File: src/rtl/rvvLitePkg.sv
// Shared types for the vector-configuration issue path: FSM state encoding,
// the decoded VSET* instruction, and the vl zero-extension helper.
package rvvLitePkg;

    typedef enum logic [1:0] {
        VCFG_IDLE   = 2'd0,
        VCFG_ISSUE  = 2'd1,
        VCFG_SETTLE = 2'd2,
        VCFG_RESP   = 2'd3
    } vcfg_issue_state_e;

    typedef enum logic [1:0] {
        VCFG_OP_VSETVLI  = 2'd0,
        VCFG_OP_VSETIVLI = 2'd1,
        VCFG_OP_VSETVL   = 2'd2
    } vcfg_op_e;

    typedef struct packed {
        vcfg_op_e    op;
        logic [4:0]  rd_addr;
        logic [4:0]  rs1_addr;   // doubles as uimm for VSETIVLI
        logic [10:0] vtypei;
    } vcfg_instruction_t;

    localparam int VCFG_MAX_W = 64;

    // Keep only the low vl_bits of vl; everything above is forced to zero.
    function automatic logic [VCFG_MAX_W-1:0] VCFG_RESP_ZEXT(
        input logic [VCFG_MAX_W-1:0] vl,
        input int                    vl_bits
    );
        logic [VCFG_MAX_W-1:0] mask;
        mask = '0;
        for (int i = 0; i < VCFG_MAX_W; i++) begin
            if (i < vl_bits) mask[i] = 1'b1;
        end
        return vl & mask;
    endfunction

endpackage

File: src/rtl/vcfg_issue.sv
// Initiator side of the VSET* configuration handshake: takes one request from
// the core, holds cfg_valid until the configuration unit acks, captures vl and
// returns it as the rd writeback response. One request in flight.
// Optional feature macro: VCFG_ISSUE_TIMEOUT_EN (abort ISSUE after
// TIMEOUT_CYCLES without ack, respond with resp_err=1).
module vcfg_issue
    import rvvLitePkg::*;
#(
    parameter int XLEN           = 32,
    parameter int VL_BITS        = 8,
    parameter int ID_W           = 4,
    parameter int TIMEOUT_CYCLES = 16
) (
    input  logic                     clk,
    input  logic                     rst,
    input  logic                     req_valid,
    output logic                     req_ready,
    input  vcfg_instruction_t        req_insn,
    input  logic [XLEN-1:0]          req_rs1,
    input  logic [XLEN-1:0]          req_rs2,
    input  logic [ID_W-1:0]          req_id,
    output logic                     cfg_valid,
    output vcfg_instruction_t        cfg_insn,
    output logic [1:2][XLEN-1:0]     cfg_rf,
    input  logic                     cfg_ack,
    input  logic [VL_BITS-1:0]       cfg_vl,
    output logic                     resp_valid,
    input  logic                     resp_ready,
    output logic [XLEN-1:0]          resp_data,
    output logic [ID_W-1:0]          resp_id,
    output logic [4:0]               resp_rd,
    output logic                     resp_err
);

    // Reject configurations the datapath cannot represent.
    if (TIMEOUT_CYCLES < 1 || VL_BITS > XLEN || XLEN > VCFG_MAX_W) begin : g_param_check
        $error("vcfg_issue: unsupported parameter combination");
    end

    vcfg_issue_state_e state_q, state_d;
    logic              accept;
    logic              timeout_hit;

`ifdef VCFG_ISSUE_TIMEOUT_EN
    localparam int TO_W = $clog2(TIMEOUT_CYCLES + 1);
    logic [TO_W-1:0] to_cnt;

    // Dwell counter: cleared when a request is accepted (i.e. on ISSUE entry),
    // counts every ISSUE cycle; ISSUE is left once it hits TIMEOUT_CYCLES.
    always_ff @(posedge clk or posedge rst) begin
        if (rst)                         to_cnt <= '0;
        else if (accept)                 to_cnt <= '0;
        else if (state_q == VCFG_ISSUE)  to_cnt <= to_cnt + TO_W'(1);
    end
`endif

    // State register.
    always_ff @(posedge clk or posedge rst) begin
        if (rst) state_q <= VCFG_IDLE;
        else     state_q <= state_d;
    end

    // Next-state logic; an ack outside ISSUE has no effect.
    always_comb begin
        state_d = state_q;
        case (state_q)
            VCFG_IDLE:   if (req_valid) state_d = VCFG_ISSUE;
            VCFG_ISSUE:  if (cfg_ack)          state_d = VCFG_SETTLE;
                         else if (timeout_hit) state_d = VCFG_RESP;
            VCFG_SETTLE: state_d = VCFG_RESP;
            VCFG_RESP:   if (resp_ready) state_d = VCFG_IDLE;
            default:     state_d = VCFG_IDLE;
        endcase
    end

    // Decoded controls: req_ready straight from state, no skid buffer.
    always_comb begin
        req_ready   = (state_q == VCFG_IDLE);
        accept      = req_ready & req_valid;
`ifdef VCFG_ISSUE_TIMEOUT_EN
        timeout_hit = (state_q == VCFG_ISSUE) && (to_cnt == TO_W'(TIMEOUT_CYCLES));
`else
        timeout_hit = 1'b0;
`endif
    end

    // Registered outputs. cfg_valid/resp_valid follow the next state so both
    // are clean flops; passing through SETTLE and RESP leaves cfg_valid low for
    // at least two cycles before the next request can raise it again.
    always_ff @(posedge clk or posedge rst) begin
        if (rst) begin
            cfg_valid  <= 1'b0;
            cfg_insn   <= '0;
            cfg_rf     <= '0;
            resp_valid <= 1'b0;
            resp_data  <= '0;
            resp_id    <= '0;
            resp_rd    <= '0;
        end else begin
            cfg_valid  <= (state_d == VCFG_ISSUE);
            resp_valid <= (state_d == VCFG_RESP);
            if (accept) begin
                cfg_insn  <= req_insn;
                cfg_rf[1] <= req_rs1;
                cfg_rf[2] <= req_rs2;
                resp_id   <= req_id;
                resp_rd   <= req_insn.rd_addr;
            end
            if (state_q == VCFG_SETTLE)
                resp_data <= XLEN'(VCFG_RESP_ZEXT(VCFG_MAX_W'(cfg_vl), VL_BITS));
            else if (timeout_hit && !cfg_ack)
                resp_data <= '0;
        end
    end

`ifdef VCFG_ISSUE_TIMEOUT_EN
    // Error flag: cleared per request, set when ISSUE is abandoned.
    always_ff @(posedge clk or posedge rst) begin
        if (rst)                          resp_err <= 1'b0;
        else if (accept)                  resp_err <= 1'b0;
        else if (timeout_hit && !cfg_ack) resp_err <= 1'b1;
    end
`else
    assign resp_err = 1'b0;
`endif

endmodule

File: config.mk
export PLATFORM = ihp-sg13g2
export DESIGN_NAME = vcfg_issue
export DESIGN_NICKNAME = d
export VERILOG_FILES = /design/src/rtl/rvvLitePkg.sv /design/src/rtl/vcfg_issue.sv
export SDC_FILE = /design/constraint.sdc
export NUM_CORES = 1
export LEC_CHECK = 0
export BUFFER_PORTS_ARGS = -buffer_cell sg13g2_buf_2
export CAP_MARGIN = 20
export CORE_MARGIN = 20
export CORE_UTILIZATION = 45
export CTS_BUF_LIST = sg13g2_buf_8
export CTS_CLUSTER_SIZE = 8
export DETAILED_ROUTE_END_ITERATION = 10
export GPL_ROUTABILITY_DRIVEN = 0
export GPL_TIMING_DRIVEN = 0
export PLACE_DENSITY = 0.79
export SLEW_MARGIN = 0
export SYNTH_ARGS = -nofsm -noshare
export SYNTH_HDL_FRONTEND = slang
export SYNTH_SLANG_ARGS = --single-unit
File: constraint.sdc
create_clock -name clk -period 6.4 [get_ports clk]
set_input_delay 0.64 -clock clk [delete_from_list [all_inputs] [get_ports clk]]
set_output_delay 0.64 -clock clk [all_outputs]
set_load 0.03 [all_outputs]
Yosys cells after proc, flatten, opt, wreduce, memory -nomap -nowiden

Index checks and enable logic that the tools add are counted.

RAM bits: 0
Word-level logic and storage cells: 23
Memory bits (read-only): 0
Input bits: 104
Bits in latches: 0
Memories: 0
Register bits after elaboration: 127

Bitwise logic cells: 1
Shift-type cells: 0
Reduce and logical (&&, ||, !) cells: 1
$lt $le $gt $ge: 0
$mul: 0
Add/subtract/negate cells: 0
Divide/modulo/power cells: 0
Equal/unequal tests: 5
Mux-type cells: 5

Operators with widths:

| cell                                                                  | number |
|---|---|
| 32-bit 2-to-1 mux                                                     | 1 |
| 2-bit case mux with 4 select lines                                    | 1 |
| 2-bit equality test, second input constant                            | 3 |
| 2-bit 2-to-1 mux                                                      | 3 |
| 2-bit by 1-bit equality test with 1-bit output, second input constant | 2 |
| 2-bit zero test                                                       | 1 |
| 1-bit bitwise AND                                                     | 1 |

Depth between registers and ports, before layout

Gate-level depths: netlist of run 1.

Word-level depth: 3
Gate-level depth with buffers: 5

Worst setup path before layout of run 1

No wires, ideal clock.

Path kind: input-to-reg
Start: input port req_valid
End: register resp_rd[0]
Setup slack: 5261 ps
Arrival: 1019 ps
Stages on the path: 4
Buffers on the path: 2
Setup time: 120 ps
Cell sequence: nand2_2 > buf_16 > buf_16 > mux2_1

Word-level cells in the longest chain between the ends: 1

Ends and longest elaborated chain:

| what                 | RTL line          | text |
|---|---|---|
| from (decl)          | vcfg_issue.sv:16  | `input logic req_valid,` |
| 1-bit bitwise AND    | vcfg_issue.sv:79  | `accept = req_ready & req_valid;` |
| to (signal assigned) | vcfg_issue.sv:107 | `resp_rd <= req_insn.rd_addr;` |
| to (decl)            | vcfg_issue.sv:31  | `output logic [4:0] resp_rd,` |

No other way between the ends.
A chain may end at the register's enable or synchronous reset.

Worst setup path after layout of run 1

Start: input port req_valid
End: register cfg_rf[25] (netlist name)

Word-level cells in the longest chain between the ends: 1

Ends and longest elaborated chain:

| what              | RTL line         | text |
|---|---|---|
| 1-bit bitwise AND | vcfg_issue.sv:79 |  |
| to (decl)         | vcfg_issue.sv:24 | `output logic [1:2][XLEN-1:0] cfg_rf,` |

No other way between the ends.

==> flow_summary_export.csv, run 1 <==
group,metric,value,unit
timing,setup_viol,0,
worst_hold_path,hp-class,"reg2reg",
synthesis,synth-seq-area-share,0.661,
clocking,cts_tree,"done",
die,die_h,170,um
place,io_buffers,210,
routing,highest_layer,"Metal4",
synthesis,synth_top_area_cell,"dfrbpq_1",
cells_and_area,nFillCells,741,
routing,wl_metal2,9390,um
critical_path,rr_worst_depth,7,
timing,slew_headroom,0.721,
run_status,status,"finished with violations",
clocking,hold_buffers,0,
power_and_ir_drop,power.internal,0.00195,W
synthesis,netlist_instances,255,
cells_and_area,fin_nets,638,
synthesis,ys_types,14,
global_routing,antenna_found_initial,0,
timing,fin_skew,0.00314,ns
place,place_ws,4.19,ns
die,core_area,16200,um2
clocking,clkSinkCount,103,
die,num_tap_cells,0,
critical_path,rrSetupSlack,4.62,ns
synthesis,yosysWarnings,1,
clocking,cts_resized,0,
cells_and_area,diodes,0,
global_routing,grt_pass1_wl,25400,um
worst_hold_path,hold_depth,1,
timing,drv_fanout,1,
power_and_ir_drop,p_leak,457,nW
clocking,clk_pin_slew,0.03,ns
cells_and_area,synthToLayoutAreaGrowth,35.6,%
power_and_ir_drop,power.net_switching,0.000790,W
power_and_ir_drop,p_clk_frac,0.130,
routing,drc,0,
timing,drv_slew,0,
synthesis,yosysMostFrequentCell,"dfrbpq_1",
power_and_ir_drop,power_frac_comb,0.352,
power_and_ir_drop,swShare,0.289,
timing,fmax,514,MHz
timing,setup_ws,4.46,ns
place,dp_hpwl,14700,um
power_and_ir_drop,powerDensity,265,nW/um2
power_and_ir_drop,vdd_drop_max,0.00376,V
run_status,violations,"max-fanout violations",
critical_path,worst_setup_path_end_kind,"register",
run,max_cap_viol_count,0,
critical_path,cp.arrival,2.05,ns
cells_and_area,layout-drive-gt1-share,0.445,
clocking,htreeDepth,4,
synthesis,postSynthAreaPerCell,29.9,um2
die,num_rows,33,
critical_path,r2r-start,"state_q[0]",
synthesis,synthTopCellsByArea,"dfrbpq_1 66%, mux2_1 23%, buf_16 5.9%, buf_1 2.9%, a21oi_1 0.36%",
routing,routedWlPerCell,32.5,um
synthesis,synth-seq-cells,103,
timing,rsz0062_at_grt,"false",
timing,max_slew.worst_pin.slew,0.699,ns
global_routing,grt_pass1_vias,3173,
routing,vias,2747,
critical_path,cp.required,6.51,ns
synthesis,synth-main-ff-cell,"dfrbpq_1",
clocking,clk_root_buffer_cell,"buf_8",
die,die-area,29000,um2
routing,vias_per_cell,5.08,
worst_hold_path,hold_path_startpoint,"state_q[1]",
routing,drt_iter0_drc,97,
timing,fin_crit_sh,0.304,
clocking,numCtsBuffers,17,
worst_hold_path,whs_endpoint,"cfg_valid",
global_routing,grt_max_degree,17,
timing,whs,0.288,ns
routing,dr_wl_metal3,8110,um
die,ioPinCount,236,
synthesis,synth_common_cells,"103 x dfrbpq_1, 98 x mux2_1, 30 x buf_1",
routing,routed_wl,17600,um
place,placedInstanceArea,9900,um2
die,start_util,0.472,
timing,finalHoldViolations,0,
routing,dr_wl_metal4,78,um
critical_path,r2r_end,"cfg_rf[25]",
clocking,cts_setup_buffers,0,
power_and_ir_drop,pwr-share-seq,0.518,
timing,tns,0,ns
global_routing,globalRouteOverflowTotal,0,
global_routing,track_usage,0.0818,
timing,post-route-min-period,1.94,ns
clocking,cts.path.max_buffers,2,
routing,dr.pass1.iters,4,
cells_and_area,stdcell_area,10300,um2
synthesis,syn_area,7630,um2
critical_path,critPathKind,"in2reg",
cells_and_area,finalCoreUtilization,0.640,
die,die_w,170,um
routing,detail-route-antenna-nets,0,
clocking,clock_latency,0.23,ns
critical_path,crit_path_max_fanout,8,
critical_path,cp-start-kind,"input port",
synthesis,yosys.area.top_type_share,0.661,
-- layout by cell type, fill, tap and decap left out --
| cell type | count |
|---|---|
| buf_2 | 210 |
| dfrbpq_1 | 103 |
| mux2_1 | 98 |
| buf_1 | 56 |
| tielo | 25 |
| buf_8 | 17 |
| inv_1 | 11 |
| buf_16 | 10 |
| a21oi_1 | 3 |
| nor2_2 | 2 |
| nand2_2 | 1 |
| nand2_1 | 1 |
| o21ai_1 | 1 |
| and3_1 | 1 |
| nor2_1 | 1 |
| mux2_2 | 1 |
-- layout make-up --
class	count	area, um2	share of cell area
Tie cell	25	181	0.0175
Inverter	2	10.9	0.00105
Clock inverter	9	49.0	0.00473
Sequential cell	103	5050	0.488
Timing Repair Buffer	236	2090	0.202
Buffer	40	671	0.0649
Clock buffer	17	401	0.0388
Multi-Input combinational cell	109	1890	0.183
-- worst max-delay path by stage --
stage,from,to,slack (ns),cells after the start
2_1_floorplan,rst,cfg_insn[0],3.78,1
3_3_place_gp,rst,cfg_rf[63],3.17,2
3_5_place_dp,req_valid,cfg_rf[24],4.19,7
4_1_cts,req_valid,cfg_rf[25],4.42,7
5_1_grt,req_valid,cfg_rf[24],4.37,7
6_report,req_valid,cfg_rf[25],4.46,7
-- through the flow --
| stage | cells | power [W] |
|---|---|---|
| 2_1_floorplan | 279 | 0.00203 |
| 3_3_place_gp | 489 | 0.00238 |
| 3_5_place_dp | 515 | 0.00240 |
| 4_1_cts | 541 | 0.00276 |
| 5_1_grt | 541 | 0.00285 |
| 6_report | 541 | 0.00274 |
-- layer usage --
| metal | up-vias | global-route usage |
|---|---|---|
| Metal4 | 0 | 0 |
| Metal3 | 8 | 0.134 |
| Metal2 | 1251 | 0.200 |
| Metal1 | 1488 | - |
| Metal5 | - | 0 |
-- power by group through the flow --
stage | clock network (W) | logic, W | registers, W
finish | 0.000355 | 0.000964 | 0.00142
global placement | 0 | 0.000950 | 0.00143
floorplan | 0 | 0.000328 | 0.00170
CTS | 0.000362 | 0.000976 | 0.00142
detailed placement | 0 | 0.000979 | 0.00143
global route | 0.000383 | 0.00102 | 0.00145
-- state kept, by name, summed over array words and instances (netlist names) --
signal,cells
cfg_insn,18
cfg_rf,64
cfg_valid,1
resp_data,8
resp_id,4
resp_rd,5
resp_valid,1
state_q,2
-- critical path, cell delays in order --
cell	delay [ns]
buf_2	0.07
nand2_2	0.05
buf_16	0.08
buf_1	0.53
buf_16	0.21
buf_1	0.24
mux2_1	0.22
-- kinds of logic after synthesis --
| group | count (synthesis) | share of synthesized area |
|---|---|---|
| buf+inv | 42 | 0.0894 |
| mux | 99 | 0.236 |
| simple gates | 6 | 0.00785 |
| compound gates | 4 | 0.00476 |
| other cells | 1 | 0.000951 |
| flops | 103 | 0.661 |
Note: power is estimated with default switching activity, not from simulation.
==> run 2: changes to the inputs <==
--- a/config.mk
+++ b/config.mk
@@ -8,7 +8,7 @@
 export BUFFER_PORTS_ARGS = -buffer_cell sg13g2_buf_2
 export CAP_MARGIN = 20
 export CORE_MARGIN = 20
-export CORE_UTILIZATION = 45
+export CORE_UTILIZATION = 43
 export CTS_BUF_LIST = sg13g2_buf_8
 export CTS_CLUSTER_SIZE = 8
 export DETAILED_ROUTE_END_ITERATION = 10
==> constraint.sdc (replaced) <==
create_clock -name clk -period 1.6 [get_ports clk]
set_input_delay 0.16 -clock clk [delete_from_list [all_inputs] [get_ports clk]]
set_output_delay 0.16 -clock clk [all_outputs]
set_load 0.03 [all_outputs]
==> flow_summary_export.csv, run 2 (synthesized netlist as in run 1, its figures left out) <==
group,metric,value,unit
run_status,status,"finished with violations",
run_status,violations,"max-fanout violations",
timing,fin_crit_sh,0.916,
routing,routedWlPerCell,31.9,um
routing,detail-route-antenna-nets,0,
critical_path,worst_setup_path_end_kind,"register",
routing,drt_iter0_drc,114,
power_and_ir_drop,p_leak,513,nW
cells_and_area,fin_nets,639,
routing,dr.pass1.iters,4,
critical_path,r2r-start,"state_q[0]",
timing,slew_headroom,0.859,
global_routing,grt_pass1_vias,3273,
timing,drv_fanout,1,
routing,dr_wl_metal3,7910,um
cells_and_area,layout-drive-gt1-share,0.448,
die,die-area,30000,um2
place,place_ws,-0.179,ns
die,die_w,173,um
cells_and_area,layout_common_cells,"211 x buf_2, 103 x dfrbpq_1, 98 x mux2_1",
timing,drv_slew,0,
timing,whs,0.0808,ns
cells_and_area,synthToLayoutAreaGrowth,35.8,%
cells_and_area,finalCoreUtilization,0.606,
critical_path,cp.arrival,1.57,ns
critical_path,cp.required,1.71,ns
timing,tns,0,ns
cells_and_area,diodes,0,
global_routing,antenna_found_initial,0,
cells_and_area,final_common_cell,"buf_2",
die,core_area,17100,um2
critical_path,startpoint,"state_q[0]",
routing,vias,2783,
die,die_h,173,um
power_and_ir_drop,vdd_drop_max,0.0114,V
critical_path,cp-start-kind,"register",
clocking,clk_root_buffer_cell,"buf_8",
place,io_buffers,210,
global_routing,grt_max_degree,17,
critical_path,crit_path_max_fanout,8,
timing,fin_skew,0.00289,ns
die,num_tap_cells,0,
cells_and_area,largest_reg_flops,64,
cells_and_area,reg.largest.list,"cfg_rf (64), cfg_insn (18), resp_data (8)",
power_and_ir_drop,powerDensity,1060,nW/um2
clocking,htreeDepth,4,
clocking,clk_pin_slew,0.03,ns
worst_hold_path,hold_path_startpoint,"resp_ready",
critical_path,critPathKind,"reg2reg",
clocking,hold_buffers,0,
run,max_cap_viol_count,0,
die,ioPinCount,236,
routing,dr_wl_metal4,8,um
routing,highest_layer,"Metal4",
worst_hold_path,hp-class,"in2reg",
power_and_ir_drop,fin_total_pwr,0.0109,W
routing,vias_per_cell,5.13,
cells_and_area,regMostFlops,"cfg_rf",
timing,setup_viol,0,
clocking,cts_tree,"done",
clocking,numCtsBuffers,17,
global_routing,globalRouteOverflowTotal,0,
place,dp_hpwl,14600,um
timing,rsz0062_at_grt,"false",
routing,wl_metal2,9380,um
clocking,clock_latency,0.23,ns
routing,drc,0,
die,start_util,0.446,
clocking,clkSinkCount,103,
timing,post-route-min-period,1.47,ns
timing,fmax,683,MHz
die,num_rows,34,
global_routing,grt_pass1_wl,25600,um
global_routing,track_usage,0.0777,
timing,max_slew.worst_pin.slew,0.354,ns
routing,routed_wl,17300,um
timing,setup_ws,0.135,ns
clocking,cts.path.max_buffers,2,
timing,finalHoldViolations,0,
==> run 2: area by class of cell <==
type / count / area [um2]
sequential: 103 / 5050
tie: 25 / 181
inverter: 2 / 12.7
clock inverter: 9 / 49.0
buffer: 40 / 671
fill: 820 / 6730
clock buffer: 17 / 401
multi-input combinational: 109 / 1890
timing repair buffer: 237 / 2100
==> run 2: worst max-delay path, cell delays in order (launching register included) <==
cell and delay [ns]:
dfrbpq_1 0.24, nor2_2 0.06, nand2_2 0.06, buf_16 0.08, buf_2 0.30, buf_16 0.16
buf_1 0.22, mux2_1 0.22
==> run 2: final timing paths <==
kind / slack, ns / cells after the start / end
min in group asynchronous: 0.32 / 3 / cfg_rf[25]
min reg2reg: 0.29 / 1 / cfg_valid
max: 0.13 / 7 / resp_rd[3]
max in group asynchronous: 0.46 / 6 / cfg_insn[4]
min: 0.08 / 2 / resp_valid
max reg2reg: 0.13 / 7 / resp_rd[3]
==> run 2: what timing repair did <==
item,in CTS,in global routing
setup buffers,0,0
hold endpoints to repair,0,0
resized for setup,1,0
setup endpoints to repair,64,0
==> run 2: per-stage QoR <==
step                std cells  cell area, um2
floorplan                 279            7810
global placement          489            9710
detailed placement        516            9910
CTS                       542           10400
global route              542           10400
finish                    542           10400
==> run 2: metal layers <==
metal,GRT usage,vias to the layer above
Metal1,-,1480
Metal2,0.189,1299
Metal3,0.128,4
Metal4,0,0
Metal5,0,-
==> run 2: where the power goes <==
group | internal [W] | switching (W)
registers | 0.00525 | 0.000426
clock network | 0.000792 | 0.000625
logic | 0.00173 | 0.00211
total | 0.00777 | 0.00316
==> run 3: changes to the inputs <==
--- a/config.mk
+++ b/config.mk
@@ -5,16 +5,16 @@
 export SDC_FILE = /design/constraint.sdc
 export NUM_CORES = 1
 export LEC_CHECK = 0
-export BUFFER_PORTS_ARGS = -buffer_cell sg13g2_buf_2
 export CAP_MARGIN = 20
 export CORE_MARGIN = 20
-export CORE_UTILIZATION = 43
+export CORE_UTILIZATION = 45
 export CTS_BUF_LIST = sg13g2_buf_8
 export CTS_CLUSTER_SIZE = 8
 export DETAILED_ROUTE_END_ITERATION = 10
+export DONT_BUFFER_PORTS = 1
 export GPL_ROUTABILITY_DRIVEN = 0
 export GPL_TIMING_DRIVEN = 0
-export PLACE_DENSITY = 0.79
+export PLACE_DENSITY = 0.65
 export SLEW_MARGIN = 0
 export SYNTH_ARGS = -nofsm -noshare
 export SYNTH_HDL_FRONTEND = slang
==> flow_summary_export.csv, run 3 (synthesized netlist as in run 1, its figures left out) <==
group,metric,value,unit
routing,drt_iter0_drc,96,
timing,tns,0,ns
run,max_cap_viol_count,0,
routing,routed_wl,15200,um
global_routing,grt_max_degree,17,
timing,rsz0062_at_grt,"false",
critical_path,cp-start-kind,"register",
timing,drv_fanout,1,
critical_path,worst_setup_path_end_kind,"register",
cells_and_area,multiInputGateArea,1890,um2
routing,drc,0,
clocking,numCtsBuffers,17,
clocking,clk_pin_slew,0.03,ns
clocking,clk_root_buffer_cell,"buf_8",
timing,fin_skew,0.00920,ns
critical_path,startpoint,"state_q[0]",
worst_hold_path,hold_path_startpoint,"req_rs1[26]",
critical_path,crit_path_max_fanout,8,
critical_path,rrSetupSlack,0.18,ns
routing,vias_per_cell,6.16,
critical_path,cp.arrival,1.53,ns
die,num_rows,33,
cells_and_area,layout_common_cells,"103 x dfrbpq_1, 98 x mux2_1, 56 x buf_1",
timing,setup_ws,0.178,ns
power_and_ir_drop,power.net_switching,0.00292,W
clocking,cts_tree,"done",
cells_and_area,largest_reg_flops,64,
global_routing,grt_pass1_wl,21300,um
global_routing,antenna_found_initial,0,
power_and_ir_drop,pwr-share-seq,0.708,
cells_and_area,finalCoreUtilization,0.524,
power_and_ir_drop,swShare,0.293,
cells_and_area,stdcell_area,8480,um2
critical_path,r2r-start,"state_q[0]",
cells_and_area,layout-drive-gt1-share,0.0991,
cells_and_area,nFillCells,814,
place,placedInstanceArea,8000,um2
critical_path,cp.required,1.70,ns
power_and_ir_drop,vdd_drop_max,0.00938,V
timing,setup_viol,0,
run_status,violations,"max-fanout violations",
critical_path,critPathKind,"reg2reg",
timing,fmax,703,MHz
die,num_tap_cells,0,
run_status,status,"finished with violations",
die,die-area,29000,um2
power_and_ir_drop,power.internal,0.00704,W
routing,vias,2052,
place,place_ws,-0.269,ns
routing,dr.pass1.iters,4,
cells_and_area,final_common_cell,"dfrbpq_1",
cells_and_area,reg.largest.list,"cfg_rf (64), cfg_insn (18), resp_data (8)",
timing,slew_headroom,0.902,
cells_and_area,synthToLayoutAreaGrowth,11.1,%
cells_and_area,regMostFlops,"cfg_rf",
die,die_w,170,um
cells_and_area,diodes,0,
global_routing,grt_pass1_vias,2374,
timing,drv_slew,0,
power_and_ir_drop,power_frac_comb,0.150,
timing,post-route-min-period,1.42,ns
power_and_ir_drop,p_leak,552,nW
timing,fin_crit_sh,0.889,
clocking,clkSinkCount,103,
die,die_h,170,um
clocking,htreeDepth,4,
timing,max_slew.worst_pin.slew,0.246,ns
worst_hold_path,hp-class,"in2reg",
timing,finalHoldViolations,0,
clocking,cts.path.max_buffers,2,
cells_and_area,regArea,5050,um2
global_routing,track_usage,0.0708,
routing,routedWlPerCell,45.8,um
die,ioPinCount,236,
die,start_util,0.472,
place,io_buffers,0,
clocking,clock_latency,0.23,ns
power_and_ir_drop,powerDensity,1180,nW/um2
global_routing,globalRouteOverflowTotal,0,
timing,whs,0.0536,ns
routing,detail-route-antenna-nets,0,
die,core_area,16200,um2
cells_and_area,fin_nets,430,
power_and_ir_drop,p_clk_frac,0.142,
place,dp_hpwl,12700,um
==> run 3: cell count changes in the layout (fill, tap and decap cells not counted) <==
cell,previous run,this run
buf_4,0,1
dlygate4sd3_1,0,1
buf_2,211,0
==> run 3: final timing paths <==
| path | to | cells after the start |
|---|---|---|
| worst max-delay path | cfg_rf[29] | 7 |
| worst min-delay path | cfg_rf[58] | 1 |
| worst max register to register | cfg_rf[29] | 7 |
| worst min register to register | cfg_valid | 1 |
| max in group asynchronous | cfg_insn[21] | 4 |
| min in group asynchronous | cfg_rf[33] | 2 |
==> run 3: per-stage QoR <==
stage	total power, W	instances
5_1_grt	0.0104	333
4_1_cts	0.0101	333
3_5_place_dp	0.00866	306
3_3_place_gp	0.00858	279
2_1_floorplan	0.00811	279
6_report	0.00997	333
==> run 3: layout make-up <==
type | count | area share
Tie cell | 25 | 0.0214
Buffer | 40 | 0.0792
Inverter | 2 | 0.00150
Multi-Input combinational cell | 109 | 0.224
Clock buffer | 17 | 0.0473
Clock inverter | 9 | 0.00578
Sequential cell | 103 | 0.595
Timing Repair Buffer | 28 | 0.0259
==> run 3: what timing repair did <==
action	CTS	global route
gates cloned	0	0
hold endpoints to repair	1	0
gates resized for setup	1	1
hold buffers	1	0
setup endpoints to repair	64	40
setup buffers	0	0
==> run 3: metal layers <==
metal | routed length, um | share of wire | GRT usage
Metal2 | 7720 | 0.51 | 0.164
Metal3 | 7480 | 0.49 | 0.123
Metal4 | 34 | 0.0022 | 0
Metal5 | 0 | 0 | 0
==> run 3: critical path, stage by stage (launching register included) <==
cell and delay [ns]:
dfrbpq_1 0.22, nor2_2 0.19, nand2_2 0.12, buf_16 0.10
buf_4 0.16, buf_16 0.12, buf_1 0.19, mux2_1 0.19
==> run 3: power groups by stage <==
stage / combinational, W / clock (W) / sequential, W
floorplan: 0.00131 / 0 / 0.00680
global placement: 0.00142 / 0 / 0.00715
detailed placement: 0.00153 / 0 / 0.00713
CTS: 0.00151 / 0.00145 / 0.00712
global route: 0.00162 / 0.00154 / 0.00720
finish: 0.00149 / 0.00142 / 0.00706
